$ cat config.mk
export PLATFORM = ihp-sg13g2
export DESIGN_NAME = hw5_result_sink
export DESIGN_NICKNAME = d
export VERILOG_FILES = /design/src/rtl/hw5_pkg.sv /design/src/rtl/hw5_fwft_fifo.sv /design/src/rtl/hw5_result_sink.sv
export SDC_FILE = /design/constraint.sdc
export NUM_CORES = 1
export LEC_CHECK = 0
export BUFFER_PORTS_ARGS = -buffer_cell sg13g2_buf_4
export CAP_MARGIN = 20
export CORE_AREA = 35 35 307 513
export CTS_CLUSTER_DIAMETER = 30
export DETAILED_ROUTE_END_ITERATION = 10
export DIE_AREA = 0 0 342 548
export HOLD_SLACK_MARGIN = 0.06
export PLACE_DENSITY = 0.53
export SYNTH_ARGS = -nofsm -noshare
export SYNTH_HDL_FRONTEND = slang
export SYNTH_SLANG_ARGS = --single-unit
$ cat constraint.sdc
create_clock -name clk -period 2.69 [get_ports clk]
set_input_delay 0.1345 -clock clk [delete_from_list [all_inputs] [get_ports clk]]
set_output_delay 0.1345 -clock clk [all_outputs]
set_load 0.02 [all_outputs]
$ cat src/rtl/hw5_pkg.sv
// Shared definitions for the hw5 ALU result path.
// Used by the ALU, the result sink and their benches.
package hw5_pkg;

   localparam int WIDTH    = 32;
   localparam int DATABITS = 7;

   typedef enum logic [1:0] {
      OP_NOP  = 2'd0,
      OP_ADD  = 2'd1,
      OP_SUB  = 2'd2,
      OP_MULT = 2'd3
   } hw5_op_e;

   typedef struct packed {
      logic [WIDTH-1:0]    result;
      logic [DATABITS-1:0] tag;
      logic [1:0]          op;
   } hw5_res_t;

endpackage

$ cat src/rtl/hw5_fwft_fifo.sv
// First-word-fall-through FIFO; head is read straight from storage.
// Occupancy is tracked apart from the pointers so full/empty differ.
module hw5_fwft_fifo #(
   parameter int DW    = 8,
   parameter int DEPTH = 8
) (
   input  logic                     clk_i,
   input  logic                     rst_ni,
   input  logic                     push_i,
   input  logic [DW-1:0]            data_i,
   input  logic                     pop_i,
   output logic [DW-1:0]            data_o,
   output logic [$clog2(DEPTH):0]   level_o,
   output logic                     full_o,
   output logic                     empty_o
);

   localparam int PW = $clog2(DEPTH);
   localparam int LW = PW + 1;

   logic [DW-1:0] mem_q [DEPTH];
   logic [PW-1:0] wr_ptr_q, wr_ptr_d;
   logic [PW-1:0] rd_ptr_q, rd_ptr_d;
   logic [PW-1:0] last_ptr, head_ptr;
   logic [LW-1:0] level_q, level_d;
   logic          do_push, do_pop;

   assign empty_o = (level_q == '0);
   assign full_o  = (level_q == LW'(DEPTH));
   assign level_o = level_q;

   // A pop frees a slot in the same edge, so a full FIFO can still take a push.
   assign do_pop  = pop_i && !empty_o;
   assign do_push = push_i && (!full_o || do_pop);

   // When empty, keep showing the last word that left so outputs hold.
   assign last_ptr = rd_ptr_q - 1'b1;
   assign head_ptr = empty_o ? last_ptr : rd_ptr_q;
   assign data_o   = mem_q[head_ptr];

   // Next pointers and occupancy.
   always_comb begin
      wr_ptr_d = wr_ptr_q;
      rd_ptr_d = rd_ptr_q;
      level_d  = level_q;
      if (do_push) wr_ptr_d = wr_ptr_q + 1'b1;
      if (do_pop)  rd_ptr_d = rd_ptr_q + 1'b1;
      unique case ({do_push, do_pop})
         2'b10:   level_d = level_q + 1'b1;
         2'b01:   level_d = level_q - 1'b1;
         default: level_d = level_q;
      endcase
   end

   // Pointer and occupancy registers.
   always_ff @(posedge clk_i or negedge rst_ni) begin
      if (!rst_ni) begin
         wr_ptr_q <= '0;
         rd_ptr_q <= '0;
         level_q  <= '0;
      end else begin
         wr_ptr_q <= wr_ptr_d;
         rd_ptr_q <= rd_ptr_d;
         level_q  <= level_d;
      end
   end

   // Storage; cleared on reset so the idle head reads as zero.
   always_ff @(posedge clk_i or negedge rst_ni) begin
      if (!rst_ni) begin
         for (int i = 0; i < DEPTH; i++) mem_q[i] <= '0;
      end else if (do_push) begin
         mem_q[wr_ptr_q] <= data_i;
      end
   end

endmodule

$ cat src/rtl/hw5_result_sink.sv
// Receive end of the hw5 ALU result stream: buffers non-NOP results,
// checks tag sequencing and keeps per-op statistics.
module hw5_result_sink
   import hw5_pkg::*;
#(
   parameter int DEPTH = 8,
   parameter int CNTW  = 16
) (
   input  logic                   clk,
   input  logic                   reset,
   input  logic [WIDTH-1:0]       in_result,
   input  logic [DATABITS-1:0]    in_tag,
   input  logic [1:0]             in_op,
   input  logic                   clear,
   output logic                   out_valid,
   input  logic                   out_ready,
   output logic [WIDTH-1:0]       out_result,
   output logic [DATABITS-1:0]    out_tag,
   output logic [1:0]             out_op,
   output logic [$clog2(DEPTH):0] level,
   output logic                   overflow,
   output logic                   tag_err,
   output logic [CNTW-1:0]        drop_count,
   output logic [CNTW-1:0]        add_count,
   output logic [CNTW-1:0]        sub_count,
   output logic [CNTW-1:0]        mult_count
);

   hw5_res_t in_rec, head_rec;
   logic     push, pop, accept, drop;
   logic     full, empty;

   logic [DATABITS-1:0] exp_tag_q, exp_tag_d;
   logic                tag_err_q, tag_err_d;
   logic                ovf_q, ovf_d;
   logic [CNTW-1:0]     drop_q, drop_d;
   logic [CNTW-1:0]     add_q, add_d;
   logic [CNTW-1:0]     sub_q, sub_d;
   logic [CNTW-1:0]     mult_q, mult_d;

   function automatic logic [CNTW-1:0] sat_inc(input logic [CNTW-1:0] v);
      return (&v) ? v : v + 1'b1;
   endfunction

   assign in_rec = '{result: in_result, tag: in_tag, op: in_op};

   // The ALU cannot be stalled: anything that does not fit is dropped.
   assign push   = (in_op != OP_NOP);
   assign pop    = out_valid && out_ready;
   assign accept = push && (!full || pop);
   assign drop   = push && !accept;

   hw5_fwft_fifo #(
      .DW    ($bits(hw5_res_t)),
      .DEPTH (DEPTH)
   ) u_fifo (
      .clk_i   (clk),
      .rst_ni  (reset),
      .push_i  (accept),
      .data_i  (in_rec),
      .pop_i   (pop),
      .data_o  (head_rec),
      .level_o (level),
      .full_o  (full),
      .empty_o (empty)
   );

   assign out_valid  = !empty;
   assign out_result = head_rec.result;
   assign out_tag    = head_rec.tag;
   assign out_op     = head_rec.op;

   assign overflow   = ovf_q;
   assign tag_err    = tag_err_q;
   assign drop_count = drop_q;
   assign add_count  = add_q;
   assign sub_count  = sub_q;
   assign mult_count = mult_q;

   // Tag tracking resyncs on every accepted push; clear beats any event.
   always_comb begin
      exp_tag_d = exp_tag_q;
      tag_err_d = tag_err_q;
      ovf_d     = ovf_q;
      drop_d    = drop_q;
      add_d     = add_q;
      sub_d     = sub_q;
      mult_d    = mult_q;
      if (accept) exp_tag_d = in_tag + 1'b1;
      if (clear) begin
         tag_err_d = 1'b0;
         ovf_d     = 1'b0;
         drop_d    = '0;
         add_d     = '0;
         sub_d     = '0;
         mult_d    = '0;
      end else begin
         if (drop) begin
            ovf_d  = 1'b1;
            drop_d = sat_inc(drop_q);
         end
         if (accept) begin
            if (in_tag != exp_tag_q) tag_err_d = 1'b1;
            unique case (in_op)
               OP_ADD:  add_d  = sat_inc(add_q);
               OP_SUB:  sub_d  = sat_inc(sub_q);
               OP_MULT: mult_d = sat_inc(mult_q);
               OP_NOP:  ;
            endcase
         end
      end
   end

   // Statistic and tag registers.
   always_ff @(posedge clk or negedge reset) begin
      if (!reset) begin
         exp_tag_q <= '0;
         tag_err_q <= 1'b0;
         ovf_q     <= 1'b0;
         drop_q    <= '0;
         add_q     <= '0;
         sub_q     <= '0;
         mult_q    <= '0;
      end else begin
         exp_tag_q <= exp_tag_d;
         tag_err_q <= tag_err_d;
         ovf_q     <= ovf_d;
         drop_q    <= drop_d;
         add_q     <= add_d;
         sub_q     <= sub_d;
         mult_q    <= mult_d;
      end
   end

endmodule

After elaboration in Yosys (flattened, before gate mapping)

Cells that the tools add are included.

Add/subtract/negate cells: 10
Magnitude comparators: 3
Equal/unequal tests: 11
Multiplexer cells: 28
Bitwise operators: 2
Reductions and logical operators: 29

Operators by type and width:

| kind                                                | count |
|---|---|
| bitwise mux 328 bit                                 | 1 |
| 2-to-1 mux 16 bit                                   | 15 |
| binary-select mux 41 bit (select 3 bit)             | 1 |
| demux 41 bit (select 3 bit)                         | 1 |
| 2-to-1 mux 41 bit                                   | 3 |
| adder 16 x 1 -> 16 bit (second input constant)      | 4 |
| AND reduction 16 bit                                | 4 |
| nonzero test 2 bit                                  | 8 |
| AND reduction 3 bit                                 | 3 |
| >= comparator 4 bit (second input constant)         | 2 |
| != test 2 bit (second input constant)               | 4 |
| inverter 3 -> 4 bit                                 | 2 |
| case mux 4 bit (2 select lines)                     | 1 |
| adder 7 x 1 -> 7 bit (second input constant)        | 1 |
| != test 7 bit                                       | 1 |
| adder 3 x 1 -> 3 bit (second input constant)        | 2 |
| == test 2 bit (second input constant)               | 3 |
| logical AND 1 bit                                   | 6 |
| 2-to-1 mux 1 bit                                    | 5 |
| adder 4 x 1 -> 4 bit (second input constant)        | 1 |
| == test 2 x 1 -> 1 bit (second input constant)      | 2 |
| == test 4 bit (second input constant)               | 1 |
| zero test 4 bit                                     | 1 |
| < comparator 4 x 1 -> 1 bit (second input constant) | 1 |
| 6 further kinds                                     | 10 |

Register bits after elaboration: 411

Depth between registers and ports, before layout

Gate-level depths: netlist of run 1.

Depth in word-level cells: 9
Mapped depth: 12

Cells and area by module

From an unflattened synthesis of run 1, not the netlist that was laid out.

Cell total of the unflattened synthesis: 2190
Area total of the unflattened synthesis: 42945.0 um2

By module, submodules not included:

| module          | times used | cells each | area each (um2) | sequential area each (um2) |
|---|---|---|---|---|
| hw5_fwft_fifo   | 1          | 1754       | 35787.2         | 16558.2 |
| hw5_result_sink | 1          | 436        | 7157.8          | 3576.2 |

Worst setup path after synthesis of run 1

Ideal clock, no wire load.

Kind: register to register
From: register u_fifo.level_q[2] (netlist: u_fifo.level_o[2])
To: register u_fifo.mem_q[209] in the netlist's numbering
Library setup time: 0.123 ns
Data arrival time: 1.349 ns
Setup slack: 1.219 ns
Cell stages (with the launch flop): 13
Period minus slack after synthesis: 1.471 ns
Path through: dfrbpq_1 buf_8 or3_2 buf_8 nor3_2 buf_8 or2_1 buf_8 buf_16 nor4_2 buf_8 buf_8 mux2_1

Word-level cells in the longest chain between the ends: 6
Elaborated cells between the ends (all ways): 10
Classes of those cells: eq/ne (1); reduce/logical (9)

Ends and longest elaborated chain:

| what                                                  | line                                       | source |
|---|---|---|
| from (decl)                                           | hw5_fwft_fifo.sv:25                        | `logic [LW-1:0] level_q, level_d;` |
| from (signal assigned)                                | hw5_fwft_fifo.sv:64                        | `level_q <= level_d;` |
| zero test 4 bit                                       | hw5_fwft_fifo.sv:28                        | `assign empty_o = (level_q == '0);` |
| zero test 1 bit                                       | hw5_fwft_fifo.sv:33, hw5_result_sink.sv:68 |  |
| logical AND 1 bit                                     | hw5_result_sink.sv:49                      | `assign pop = out_valid && out_ready;` |
| logical OR 1 bit or logical AND 1 bit (tied branches) | hw5_result_sink.sv:50, hw5_fwft_fifo.sv:33 |  |
| logical AND 1 bit or logical OR 1 bit (tied branches) | hw5_result_sink.sv:50, hw5_fwft_fifo.sv:34 |  |
| logical AND 1 bit (*)                                 | hw5_fwft_fifo.sv:34                        | `assign do_push = push_i && (!full_o \|\| do_pop);` |
| to (signal, indexed assignment)                       | hw5_fwft_fifo.sv:73                        | `mem_q[wr_ptr_q] <= data_i;` |
| to (decl)                                             | hw5_fwft_fifo.sv:21                        | `logic [DW-1:0] mem_q [DEPTH];` |

Every way passes the cells marked *; elsewhere a longest branch is shown, timed or not.
A chain may end at the register's enable or synchronous reset.

Worst setup path in the final report of run 1

From: register u_fifo.level_q[0] (netlist: u_fifo.level_o[0])
To: output port out_result[21]

Word-level cells in the longest chain between the ends: 6

Ends and longest elaborated chain:

| what                                                 | line                  | source |
|---|---|---|
| zero test 4 bit                                      | hw5_fwft_fifo.sv:28   |  |
| 2-to-1 mux 3 bit                                     | hw5_fwft_fifo.sv:38   | `assign head_ptr = empty_o ? last_ptr : rd_ptr_q;` |
| inverter 3 -> 4 bit (implied by the code)            | hw5_fwft_fifo.sv:39   | `assign data_o = mem_q[head_ptr];` |
| binary-select mux 41 bit (select 3 bit)              | hw5_fwft_fifo.sv:39   |  |
| 2-to-1 mux 41 bit (implied by the code) (2 in a row) | hw5_fwft_fifo.sv:39   |  |
| to (decl)                                            | hw5_result_sink.sv:17 | `output logic [WIDTH-1:0] out_result,` |

No other way between the ends. The select of a mux whose other input is x is not followed.

==> results of run 1 <==
-- flip-flops by register name (all words and copies together) (netlist names), 4 cells and up --
signal          count
exp_tag_q           7
drop_count         16
u_fifo.level_o      4
mult_count         16
add_count          16
sub_count          16
u_fifo.mem_q      328
-- repair_timing --
action	CTS	global route
setup buffers	0	2
hold buffers	43	0
endpoints found under the setup margin	0	26
hold endpoints to repair	270	0
resized for setup	0	0
-- layer usage --
metal   vias up  global-route usage (%)  part of all wire (%)
Metal3      188                   9.373                    44
Metal2     7135                   14.75                    55
Metal1     7532                       -                     -
Metal4        0                 0.02644                   1.1
Metal5        -                       0                     0
-- cell usage after synthesis, types with 2 or more instances --
cell type        number  area, um^2
sg13g2_mux2_1       459        8328
sg13g2_dfrbpq_1     411       20130
sg13g2_a21oi_1      126        1143
sg13g2_buf_1        118       856.4
sg13g2_o21ai_1      115        1043
sg13g2_nor2b_1       98       889.1
sg13g2_a22oi_1       82       889.6
sg13g2_buf_8         54        1274
sg13g2_nor2_1        41       297.6
sg13g2_nand2_1       32       232.2
sg13g2_inv_1         30       163.3
sg13g2_buf_4         27       391.9
sg13g2_nand3_1       23       208.7
sg13g2_xnor2_1       22       319.3
sg13g2_buf_2         21       190.5
sg13g2_or3_1         17       215.9
sg13g2_nand4_1       16       174.2
sg13g2_and4_1        13       188.7
sg13g2_nor3_1        13       117.9
sg13g2_and2_1        10       90.72
sg13g2_nor4_1        10       108.9
sg13g2_nor4_2        10       217.7
sg13g2_xor2_1         9       130.6
sg13g2_and3_1         7       88.91
sg13g2_nand3b_1       7       88.91
sg13g2_nor3_2         7       114.3
sg13g2_a21o_1         6       76.20
sg13g2_a221oi_1       5       72.58
sg13g2_nand2b_1       4       36.29
sg13g2_or4_1          4       58.06
sg13g2_or2_1          3       27.22
sg13g2_buf_16         2       90.72
-- path summary, 6_finish.rpt --
kind                       cells after the start  slack, ns           endpoint              start
min in group asynchronous                      2       0.40  u_fifo.mem_q[150]              reset
setup / recovery                               8       0.32     out_result[21]  u_fifo.level_o[0]
max in group asynchronous                      6       1.35   u_fifo.mem_q[87]              reset
setup reg to reg                               6       0.48   u_fifo.mem_q[47]  u_fifo.level_o[0]
hold / removal                                 4       0.14  u_fifo.level_o[1]           in_op[0]
hold reg to reg                                2       0.29       exp_tag_q[3]       exp_tag_q[3]
-- power by group --
group	internal [mW]	switching [mW]
clock	7.81	2.81
combinational	4.83	4.60
sequential	11.8	0.985
-- layout by cell type, fill, tap and decap left out, types with 13 or more instances in the layout --
cell                  netlist  layout
sg13g2_nor3_1              13      13
sg13g2_inv_2                1      24
sg13g2_inv_1               30      52
sg13g2_a22oi_1             82      82
sg13g2_or3_1               17      17
sg13g2_buf_1              118     207
sg13g2_nor2_1              41      41
sg13g2_nor2b_1             98      98
sg13g2_buf_8               54      19
sg13g2_nand2_1             32      32
sg13g2_xnor2_1             22      22
sg13g2_dlygate4sd3_1        0      43
sg13g2_and4_1              13      13
sg13g2_buf_4               27     160
sg13g2_buf_2               21      34
sg13g2_nand3_1             23      23
sg13g2_buf_16               2     136
sg13g2_nand4_1             16      16
sg13g2_a21oi_1            126     126
sg13g2_mux2_1             459     459
sg13g2_o21ai_1            115     115
sg13g2_dfrbpq_1           411     411
-- layout make-up --
| cell class | instances | area (um^2) | share of cell area [%] |
|---|---|---|---|
| flip-flops and latches | 411 | 20130 | 42.45 |
| clock inverters | 56 | 406.4 | 0.8568 |
| clock buffers | 151 | 6523 | 13.75 |
| repair buffers | 448 | 4930 | 10.39 |
| inverters | 31 | 170.6 | 0.3596 |
| multi-input cells | 1145 | 15270 | 32.19 |
-- kinds of logic (layout without fill, tap and decap cells) --
kind of cell / Yosys count / after routing / synth area share (%)
AOI/OAI and AO/OA: 334 / 334 / 8.400
xor gates and xnor gates: 31 / 31 / 1.172
buffers and inverters: 254 / 686 / 7.784
DFF: 411 / 411 / 52.45
muxes: 460 / 460 / 21.79
and+or+nand+nor: 320 / 320 / 8.403
-- critical path: cells and delay by family, from the launching register on --
family | cells | cell delay, ns
compound gates | 2 | 0.31
xor+xnor | 1 | 0.19
buf+inv | 3 | 0.60
flops | 1 | 0.25
simple gates | 2 | 0.55
==> results.md, run 1 <==
- First-pass GRT wire length: around 130000 um
- Total wire length after detailed routing: between 80000 and 90000 um
- Final core occ: a little under two fifths
- Slowest stage cell, crit path: sg13g2_nor4_2
- Post-DP HPWL: around 64000 um
- Metal2 routed wirelength after detailed routing: ~47000 um
- Number of placement rows: approximately 130
- Drt via density: between 6 and 7
- Antenna violations before repair: 0
- Worst path required time: about 2.6 ns
- Total placed instance area: a little under 40000 um^2
- Crit path largest cell delay: around 0.30 ns
- IR drop worst, VDD: around 14000 uV
- Clock-pin slew of the registers on the worst-case setup and hold paths: 0.02 ns
- Dominant synthesized flop cell: sg13g2_dfrbpq_1
- Data arrival, critical path: around 2.2 ns
- Antenna Nets Post-Route: 0
- Clock Sinks: around 410
- Start-to-end type of the worst setup path: reg -> out
- TritonCTS clock tree: done
- Worst Max-Slew Pin Slew: between 1 and 1.5 ns
- Filler cell count in the final layout: between 7k and 8k
- Run status: complete, but fails checks
- Total power draw: 32.87 mW
- Vias in the first global route: ~16k
- Die Wd: 342 um
- Router iterations before antenna repair: 5
- Setup TNS: 0 ns
- Pins over their fanout limit: 1
- Startpoint type of the worst setup path: flop
- Slew margin rel.: around three fifths
- Ordered cell list for the critical path: nor4_2, xnor2_1, buf_2, and2_1, buf_1, a22oi_1, o21ai_1, buf_4
- Well Taps: 0
- Total congestion overflow: 0
- H-Tree Depth: 4
- Core footprint: approximately 130000 um^2
- Via total after detailed routing: about 15k
- Clock latency at the later pin of the worst-skew pair: approximately 0.35 ns
- Share of cells above drive strength 1: between 10% and 20%
- Non-Filler Cell Area, Final: between 40000 and 50000 um^2
- Count of cell types in the netlist: 40
- Routed length per instance: a little under 40 um
- Synth Net Count: between 1.5k and 2k
- Gate count of the mapped netlist: between 1.5k and 2k
- Count of synthesis-stage warnings from yosys: 1
- Effective utilization at floorplan: 29.91%
- Power density over cell area: slightly below 700 nW/um^2
- Post-detailed-route DRC marker count: 0
- Number of cells after detailed placement: just under 2k
- Final net count: 2199
- Port buffer count: ~160
- FF+latch count, synth: slightly above 400
- Height of the die: approximately 550 um
- Boundary Pins: 157
- Hold Path Class: in -> reg
- Worst slack, placed: around 0.32 ns
- Maximum clock frequency: approximately 0.42 GHz
- Master cell of the clock root buffer: sg13g2_buf_16
- Mean Syn Cell Area: about 21 um^2
- Post-route worst setup slack: roughly 0.32 ns
- DRT iter0 DRCs: ~650
- Violated checks: max-fanout violations
- Portion of the clock cycle consumed by the worst path in the final layout: around 88%
- Number of max-cap violations: 0
- Non-Filler Instances: 2242
- Area overhead of the layout relative to synthesis: 23.55%
- Die footprint: about 190000 um^2
- Worst hold margin: 0.1361 ns
- Critical Path End Type: output pin
- Total length of routed Metal3 wires: approximately 38000 um
- Post-synthesis cell area: roughly 38000 um^2
- Maximum number of pins on one net before global-route repair: 17
- Setup repair after global routing missed its margin: no
- Diodes inserted: 0
- Count of final setup violators: 0
- Global Route Usage Sum: 5.918%
- Placer Congestion: 0.5128
- Cell leakage power: ~5500 nW
- Clock skew: about 0.016 ns
- Buffer levels on the longest clock path: 3
- Metal4 wire length: around 910 um
- Portion of the post-synthesis area used by sequential elements: 52.45%
- Clock period minus worst slack: ~2.4 ns
- Final number of hold-violating endpoints: 0
- Total clock buffers created by CTS: approximately 120
- Maximum fanout encountered on the critical timing path: 8
- Max Slew Vio Count: 0
Power figures use the tool's default switching activity.
==> inputs of run 2 (changes only) <==
--- a/config.mk
+++ b/config.mk
@@ -11,8 +11,10 @@
 export CTS_CLUSTER_DIAMETER = 30
 export DETAILED_ROUTE_END_ITERATION = 10
 export DIE_AREA = 0 0 342 548
+export GPL_TIMING_DRIVEN = 0
 export HOLD_SLACK_MARGIN = 0.06
 export PLACE_DENSITY = 0.53
+export SLEW_MARGIN = 20
 export SYNTH_ARGS = -nofsm -noshare
 export SYNTH_HDL_FRONTEND = slang
 export SYNTH_SLANG_ARGS = --single-unit
==> run 2 against run 1 <==
  * The flow still finishes with violations (max-fanout violations)
  * Clock skew is essentially flat
  * Critical path depth is 4 higher
  * Register-to-register slack improved by 0.08 ns
  * Sequential share of layout area is 1.3 points lower
  * Die area unchanged
  * Combinational power increased by 10%
  * Utilization increased by 1.2 points
  * Critical endpoint is now out_result[27]
  * Largest cell class unchanged
==> results.md, run 2 (same netlist as run 1, synthesis figures left out) <==
- TritonCTS clock tree: done (unchanged)
- DRT iter0 DRCs: 787 (was 649)
- Clock-pin slew of the registers on the worst-case setup and hold paths: 0.02 ns (about the same)
- Effective utilization at floorplan: 29.91% (unchanged)
- Placer Congestion: 0.5115 (was 0.5128)
- Count of final setup violators: 0 (unchanged)
- Depth of the worst register-to-register path: 14 (was 6)
- Commonest cells after routing, fill and taps aside: 459 x sg13g2_mux2_1, 411 x sg13g2_dfrbpq_1, 303 x sg13g2_buf_1 (was 459 x sg13g2_mux2_1, 411 x sg13g2_dfrbpq_1, 207 x sg13g2_buf_1)
- Height of the die: 548 um (unchanged)
- Diodes inserted: 0 (unchanged)
- Final net count: 2321 (was 2199)
- Drt via density: 6.677 (was 6.626)
- Cell family with most CP delay: buffers and inverters (unchanged)
- Well Taps: 0 (unchanged)
- Setup TNS: 0 ns (unchanged)
- IR drop worst, VDD: 8545 uV (was 13560 uV)
- Worst Max-Slew Pin Slew: 0.4443 ns (was 1.027 ns)
- Total length of routed Metal3 wires: 38900 um (was 38370 um)
- Maximum fanout encountered on the critical timing path: 8 (unchanged)
- Clock Sinks: 411 (unchanged)
- Antenna Nets Post-Route: 0 (unchanged)
- Router iterations before antenna repair: 5 (unchanged)
- Antenna violations before repair: 0 (unchanged)
- Reg with most FFs: u_fifo.mem_q (unchanged)
- Data arrival, critical path: 2.26 ns (was 2.23 ns)
- Final number of hold-violating endpoints: 0 (unchanged)
- Crit Reg-Reg Startpoint: u_fifo.level_o[0] (unchanged)
- H-Tree Depth: 4 (unchanged)
- Power density over cell area: 688.4 nW/um^2 (was 692.9 nW/um^2)
- Hold Path Class: in -> reg (unchanged)
- Slew margin rel.: 82.28% (was 59.03%)
- Total congestion overflow: 0 (unchanged)
- Clock skew: 0.01657 ns (was 0.01621 ns)
- Uppermost routed layer: Metal5 (was Metal4)
- Share of cells above drive strength 1: 18.30% (was 18.11%)
- Die footprint: 187400 um^2 (unchanged)
- Filler cell count in the final layout: 7694 (was 7758)
- Number of max-cap violations: 0 (unchanged)
- Violated checks: max-fanout violations (unchanged)
- Boundary Pins: 157 (unchanged)
- Start-to-end type of the worst setup path: reg -> out (unchanged)
- Metal2 routed wirelength after detailed routing: 52560 um (was 47110 um)
- Ordered cell list for the critical path: buf_2, buf_2, buf_2, buf_2, buf_2, buf_1, buf_2, buf_2, mux2_1, a22oi_1, o21ai_1, buf_4 (was nor4_2, xnor2_1, buf_2, and2_1, buf_1, a22oi_1, o21ai_1, buf_4)
- Worst path required time: 2.56 ns (about the same)
- First-pass GRT wire length: 137200 um (was 127700 um)
- Max Slew Vio Count: 0 (unchanged)
- Most common cell after layout, fill and taps aside: sg13g2_mux2_1 (unchanged)
- Port buffer count: 117 (was 156)
- Endpoint of the worst register-to-register path: u_fifo.mem_q[234] (was u_fifo.mem_q[47])
- Maximum number of pins on one net before global-route repair: 17 (unchanged)
- Startpoint type of the worst setup path: flop (unchanged)
- Slowest stage cell, crit path: sg13g2_buf_2 (was sg13g2_nor4_2)
- Critical Path End Type: output pin (unchanged)
- Hold Path End: exp_tag_q[6] (was u_fifo.level_o[1])
- Setup repair after global routing missed its margin: no (unchanged)
- Worst R2R Setup Slack: 0.56 ns (was 0.48 ns)
- Hold depth: 3 (was 4)
- Total clock buffers created by CTS: 122 (was 117)
- Metal4 wire length: 3395 um (was 908 um)
- Max reg flops: 328 (unchanged)
- Most frequent cell on the critical path: sg13g2_buf_2
- Cell leakage power: 5416 nW (was 5485 nW)
- Buffer levels on the longest clock path: 3 (unchanged)
- Number of buffers and inverters on the critical path: 9 (was 3)
- Portion of the clock cycle consumed by the worst path in the final layout: 88.92% (was 87.94%)
- Startpoint of the tightest hold check path: in_tag[6] (was in_op[0])
- Global Route Usage Sum: 6.449% (was 5.918%)
- Core footprint: 128400 um^2 (unchanged)
- Crit path largest cell delay: 0.22 ns (was 0.30 ns)
- Post-DP HPWL: 75320 um (was 64200 um)
- Die Wd: 342 um (unchanged)
- Post-detailed-route DRC marker count: 0 (unchanged)
- Master cell of the clock root buffer: sg13g2_buf_16 (unchanged)
- Clock period minus worst slack: 2.392 ns (was 2.366 ns)
- Clock latency at the later pin of the worst-skew pair: 0.34 ns (was 0.35 ns)
- Total wire length after detailed routing: 94860 um (was 86390 um)
- Total power draw: 33.69 mW (was 32.87 mW)
- Via total after detailed routing: 15.77k (was 14.86k)
- Run status: complete, but fails checks (unchanged)
- Vias in the first global route: 16.74k (was 16.05k)
- Maximum clock frequency: 0.4181 GHz (was 0.4227 GHz)
- Routed length per instance: 40.18 um (was 38.53 um)
- Pins over their fanout limit: 1 (unchanged)
- Area overhead of the layout relative to synthesis: 27.46% (was 23.55%)
- Number of placement rows: 125 (unchanged)
[run 2: cell types whose count changed in the layout (fill, tap and decap cells not counted)]
cell / before / now
sg13g2_inv_2: 24 / 18
sg13g2_dlygate4sd3_1: 43 / 36
sg13g2_buf_2: 34 / 25
sg13g2_buf_1: 207 / 303
sg13g2_inv_1: 52 / 55
sg13g2_buf_8: 19 / 79
sg13g2_dlygate4sd2_1: 0 / 1
sg13g2_buf_4: 160 / 144
sg13g2_inv_4: 11 / 12
sg13g2_buf_16: 136 / 132
[run 2: metal layers]
| metal | global-route usage (%) | up-vias |
|---|---|---|
| Metal4 | 0.3657 | 3 |
| Metal1 | - | 7798 |
| Metal3 | 9.533 | 360 |
| Metal5 | 0 | - |
| Metal2 | 16.57 | 7604 |
[run 2: worst max-delay path by stage]
stage                     slack [ns]          startpoint                 to  cells past startpoint
final                           0.30  u_fifo.rd_ptr_q[2]     out_result[27]                     12
after CTS                       0.08  u_fifo.rd_ptr_q[2]     out_result[26]                     12
after floorplan                 1.22   u_fifo.level_o[2]  u_fifo.mem_q[209]                     12
after detailed placement        0.30  u_fifo.rd_ptr_q[2]     out_result[26]                     12
after global routing            0.03  u_fifo.rd_ptr_q[2]     out_result[26]                     12
after global placement         -0.47               reset  u_fifo.mem_q[212]                      1
[run 2: tightest hold or removal path, delay by kind of cell]
family	cells	cell delay [ns]
AO/OA/AOI/OAI	1	0.06
XOR/XNOR	1	0.11
buffers and inverters	1	0.11
[run 2: report_power, final]
part           switching, mW  total (mW)  internal [mW]
Combinational           5.08        10.4           5.33
Sequential             0.904        12.7           11.8
Clock                   2.81        10.6           7.76
[run 2: layout make-up]
cell class                      count  area, um^2  area share, %
Clock inverter                     54       390.1         0.7972
Clock buffer                      155        6486          13.26
Multi-Input combinational cell   1145       15270          31.21
Buffer                            223        2818          5.758
Inverter                           31       170.6         0.3485
Sequential cell                   411       20130          41.15
Timing Repair Buffer              342        3665          7.490
[run 2: what timing repair did]
action | 4_1_cts | 5_1_grt
hold endpoints to repair | 230 | 0
resized for setup | 2 | 1
endpoints found under the setup margin | 7 | 8
hold buffers | 36 | 0
pin swaps | 0 | 1
setup buffers | 0 | 3
[run 2: metrics by stage]
stage	setup WS, ns	hold WS, ns	cell area (um^2)	cells	util, %
6_report	0.2981	0.1123	48930	2361	38.12
3_5_place_dp	0.2998	0.2867	41440	2113	32.28
2_1_floorplan	1.219	0.2315	38390	1810	-
3_3_place_gp	-0.4726	0.2808	40090	1927	31.23
4_1_cts	0.08375	0.06662	48910	2358	38.10
5_1_grt	0.02788	0.07534	48930	2361	38.12
==> inputs of run 3 (changes only) <==
--- a/config.mk
+++ b/config.mk
@@ -5,12 +5,13 @@
 export SDC_FILE = /design/constraint.sdc
 export NUM_CORES = 1
 export LEC_CHECK = 0
+export ABC_AREA = 1
 export BUFFER_PORTS_ARGS = -buffer_cell sg13g2_buf_4
 export CAP_MARGIN = 20
-export CORE_AREA = 35 35 307 513
+export CORE_AREA = 35 35 303 506
 export CTS_CLUSTER_DIAMETER = 30
 export DETAILED_ROUTE_END_ITERATION = 10
-export DIE_AREA = 0 0 342 548
+export DIE_AREA = 0 0 338 541
 export GPL_TIMING_DRIVEN = 0
 export HOLD_SLACK_MARGIN = 0.06
 export PLACE_DENSITY = 0.53
==> run 3 against run 2 <==
  * The run still ends with max-fanout violations unresolved
  * First-iteration DRC count grew 73%
  * Sequential share of layout area grew 0.12 points
  * Die area decreased by 2.4%
  * Non-clock buffer count increased by 39
  * Via count rose by 24%
  * Area after synthesis fell by 2.8%
  * Global-route usage is 1.1 points higher
  * Clock skew grew 0.0013 ns
  * Setup slack worse by 0.10 ns
  * Flip-flop and latch count unchanged
  * Critical endpoint is now out_op[0]
  * Highest routed layer unchanged
==> results.md, run 3 <==
- Count leader, synth: sg13g2_nand2_1 (was sg13g2_mux2_1)
- Slowest stage cell, crit path: sg13g2_a22oi_1 (was sg13g2_buf_2)
- Height of the die: 541 um (was 548 um)
- Pins over their fanout limit: 1 (unchanged)
- Clock latency at the later pin of the worst-skew pair: 0.35 ns (was 0.34 ns)
- Setup repair after global routing missed its margin: yes (was no)
- Most common cell after layout, fill and taps aside: sg13g2_nand2_1 (was sg13g2_mux2_1)
- Worst path required time: 2.56 ns (about the same)
- Post-synthesis cell area: 37310 um^2 (was 38390 um^2)
- Crit path largest cell delay: 0.22 ns (about the same)
- Largest cells by area after synthesis: sg13g2_dfrbpq_1 54%, sg13g2_o21ai_1 9.4%, sg13g2_nand2_1 8.9% (was sg13g2_dfrbpq_1 52%, sg13g2_mux2_1 22%, sg13g2_buf_8 3.3%)
- Placer Congestion: 0.5274 (was 0.5115)
- Max Slew Vio Count: 0 (unchanged)
- Number of max-cap violations: 0 (unchanged)
- Portion of the clock cycle consumed by the worst path in the final layout: 92.66% (was 88.92%)
- Clock skew: 0.01786 ns (was 0.01657 ns)
- Vias in the first global route: 19.10k (was 16.74k)
- Main combinational cell family by area after synthesis: simple AND/OR/NAND/NOR gates (was multiplexers)
- Final core occ: 39.19% (was 38.12%)
- Area share of the largest cell type after synthesis: 53.96% (was 52.45%)
- Global Route Usage Sum: 7.549% (was 6.449%)
- Total wire length after detailed routing: 107700 um (was 94860 um)
- Count of synthesis-stage warnings from yosys: 1 (unchanged)
- DRT iter0 DRCs: 1363 (was 787)
- Maximum fanout encountered on the critical timing path: 8 (unchanged)
- Die Wd: 338 um (was 342 um)
- Total power draw: 32.82 mW (was 33.69 mW)
- Die footprint: 182900 um^2 (was 187400 um^2)
- Maximum clock frequency: 0.4012 GHz (was 0.4181 GHz)
- Total congestion overflow: 0 (unchanged)
- Setup TNS: 0 ns (unchanged)
- Dominant synthesized flop cell: sg13g2_dfrbpq_1 (unchanged)
- Clock period minus worst slack: 2.493 ns (was 2.392 ns)
- Startpoint type of the worst setup path: flop (unchanged)
- Final number of hold-violating endpoints: 0 (unchanged)
- Post-detailed-route DRC marker count: 0 (unchanged)
- Share of cells above drive strength 1: 18.24% (was 18.30%)
- Mean Syn Cell Area: 15.33 um^2 (was 21.21 um^2)
- Non-Filler Cell Area, Final: 48800 um^2 (was 48930 um^2)
- Post-synth top cells: 459 x sg13g2_nand2_1, 411 x sg13g2_dfrbpq_1, 386 x sg13g2_o21ai_1, 205 x sg13g2_nand2b_1, 201 x sg13g2_inv_1 (was 459 x sg13g2_mux2_1, 411 x sg13g2_dfrbpq_1, 126 x sg13g2_a21oi_1, 118 x sg13g2_buf_1, 115 x sg13g2_o21ai_1)
- Max reg flops: 328 (unchanged)
- FF+latch count, synth: 411 (unchanged)
- Core footprint: 124500 um^2 (was 128400 um^2)
- Post-DP HPWL: 86480 um (was 75320 um)
- Worst slack, placed: -0.1197 ns (was 0.2998 ns)
- Antenna violations before repair: 0 (unchanged)
- Violated checks: max-fanout violations (unchanged)
- Largest area contributor in the netlist: sg13g2_dfrbpq_1 (unchanged)
- Drt via density: 6.357 (was 6.677)
- Via total after detailed routing: 19.52k (was 15.77k)
- Power density over cell area: 672.5 nW/um^2 (was 688.4 nW/um^2)
- Clock Sinks: 411 (unchanged)
- Well Taps: 0 (unchanged)
- Critical Path End Type: output pin (unchanged)
- Worst Max-Slew Pin Slew: 0.3019 ns (was 0.4443 ns)
- Metal3 track demand over resource: 10.56% (was 9.533%)
- IR drop worst, VDD: 14850 uV (was 8545 uV)
- Count of final setup violators: 0 (unchanged)
- Cell family with most CP delay: buffers and inverters (unchanged)
- Ordered cell list for the critical path: inv_1, nand3_1, buf_2, nor2_2, inv_2, nor2_2, buf_1, nand3_1, nand2_2, buf_8, inv_2, buf_8, buf_8, buf_16, buf_4, buf_8, a21oi_1, a21oi_2, a22oi_1, buf_4 (was buf_2, buf_2, buf_2, buf_2, buf_2, buf_1, buf_2, buf_2, mux2_1, a22oi_1, o21ai_1, buf_4)
- Grt Metal4 use: 0.3879% (was 0.3657%)
- First-pass GRT wire length: 154800 um (was 137200 um)
- Simple-gate portion of the synthesized area: 23.45% (was 8.403%)
- Effective utilization at floorplan: 29.96% (was 29.91%)
- Run status: complete, but fails checks (unchanged)
- Total placed instance area: 41220 um^2 (was 41440 um^2)
- Diodes inserted: 0 (unchanged)
- Port buffer count: 152 (was 117)
- Boundary Pins: 157 (unchanged)
- Non-Filler Instances: 3071 (was 2361)
- Reg with most FFs: u_fifo.mem_q (unchanged)
- Fraction of synthesized cell area in xor and xnor cells: 0.6613% (was 1.172%)
- Start-to-end type of the worst setup path: reg -> out (unchanged)
- Buffer levels on the longest clock path: 3 (unchanged)
- Area overhead of the layout relative to synthesis: 30.78% (was 27.46%)
- Post-route worst setup slack: 0.1974 ns (was 0.2981 ns)
- Total clock buffers created by CTS: 122 (unchanged)
- Most frequent cell on the critical path: sg13g2_buf_8 (was sg13g2_buf_2)
- H-Tree Depth: 4 (unchanged)
- Share of cell area taken by muxes after synthesis: 0% (was 21.79%)
- Gate count of the mapped netlist: 2434 (was 1810)
- Master cell of the clock root buffer: sg13g2_buf_16 (unchanged)
- Final net count: 3030 (was 2321)
- Fraction of the mapped netlist area in compound gates: 14.23% (was 8.400%)
- Worst hold margin: 0.1369 ns (was 0.1123 ns)
- Slew margin rel.: 87.96% (was 82.28%)
- Maximum number of pins on one net before global-route repair: 17 (unchanged)
- Cell leakage power: 5081 nW (was 5416 nW)
- Number of cells after detailed placement: 2820 (was 2113)
- TritonCTS clock tree: done (unchanged)
- Commonest cells after routing, fill and taps aside: 458 x sg13g2_nand2_1, 408 x sg13g2_dfrbpq_1, 386 x sg13g2_o21ai_1 (was 459 x sg13g2_mux2_1, 411 x sg13g2_dfrbpq_1, 303 x sg13g2_buf_1)
- Router iterations before antenna repair: 4 (was 5)
- Portion of the post-synthesis area used by sequential elements: 53.96% (was 52.45%)
- Data arrival, critical path: 2.36 ns (was 2.26 ns)
- Synth Net Count: 2479 (was 1855)
- Hold Path Class: in -> reg (unchanged)
- Global-route Metal2 utilization: 20.13% (was 16.57%)
- Global-route layer with the greatest usage: Metal2 (unchanged)
- Number of buffers and inverters on the critical path: 12 (was 9)
- Number of placement rows: 123 (was 125)
- Routed length per instance: 35.07 um (was 40.18 um)
- Count of cell types in the netlist: 30 (was 40)
- Clock-pin slew of the registers on the worst-case setup and hold paths: 0.02 ns (about the same)
- Antenna Nets Post-Route: 0 (unchanged)
run 3: cell types whose count changed in the layout (fill, tap and decap cells not counted), moves of 89 or more:
cell             before  now
sg13g2_buf_2         25  115
sg13g2_inv_1         55  229
sg13g2_mux2_1       459    0
sg13g2_nand2_1       32  458
sg13g2_nand2b_1       4  205
sg13g2_nand3_1       23  153
sg13g2_nor2b_1       98    9
sg13g2_o21ai_1      115  386
run 3: power breakdown:
part	internal, mW	switching (mW)
Sequential	11.5	0.697
Combinational	4.12	6.18
Clock	7.50	2.82
run 3: cells by family after synthesis:
| logic type | count (synthesis) |
|---|---|
| AOI/OAI and AO/OA | 575 |
| and+or+nand+nor | 1050 |
| buffers and inverters | 381 |
| xor gates and xnor gates | 17 |
| DFF | 411 |
run 3: worst reg2reg max path, stage by stage (launching register included):
cell,delay (ns)
sg13g2_dfrbpq_2,0.19
sg13g2_inv_1,0.04
sg13g2_nand3_1,0.09
sg13g2_buf_2,0.10
sg13g2_buf_1,0.08
sg13g2_nor3_2,0.16
sg13g2_nor2_1,0.06
sg13g2_buf_1,0.15
sg13g2_inv_1,0.21
sg13g2_nor2_1,0.13
sg13g2_nand2_1,0.06
sg13g2_buf_2,0.11
sg13g2_buf_1,0.25
sg13g2_buf_2,0.21
sg13g2_buf_1,0.27
sg13g2_nand2_1,0.12
sg13g2_o21ai_1,0.06
run 3: layer usage:
metal	routed length, um	share of wire, %	vias to the layer above
Metal1	-	-	9493
Metal3	41880	39	708
Metal5	20	0.019	-
Metal2	59610	55	9314
Metal4	6189	5.7	6
run 3: final timing paths:
path / start / end / slack, ns / depth (start not counted)
max: u_fifo.level_o[2] / out_op[0] / 0.20 / 20
max reg2reg: u_fifo.level_o[2] / u_fifo.mem_q[39] / 0.27 / 16
max in group asynchronous: reset / u_fifo.mem_q[288] / 1.38 / 6
min: in_result[30] / u_fifo.mem_q[162] / 0.14 / 3
min reg2reg: u_fifo.mem_q[253] / u_fifo.mem_q[253] / 0.28 / 2
min in group asynchronous: reset / mult_count[9] / 0.44 / 3
run 3: area by class of cell:
cell class	instances	area [um^2]
timing repair buffer	427	4688
fill	7818	75730
inverter	204	1136
clock buffer	145	6251
clock inverter	65	444.5
buffer	177	1807
sequential	411	20140
multi-input combinational	1642	14330
run 3: repair_timing:
| action | 4_1_cts | 5_1_grt |
|---|---|---|
| resized for setup | 47 | 42 |
| gates cloned | 0 | 0 |
| setup endpoints to repair | 41 | 44 |
| hold endpoints to repair | 80 | 10 |
| pin swaps | 3 | 12 |
| hold buffers | 22 | 4 |
| setup buffers | 0 | 15 |
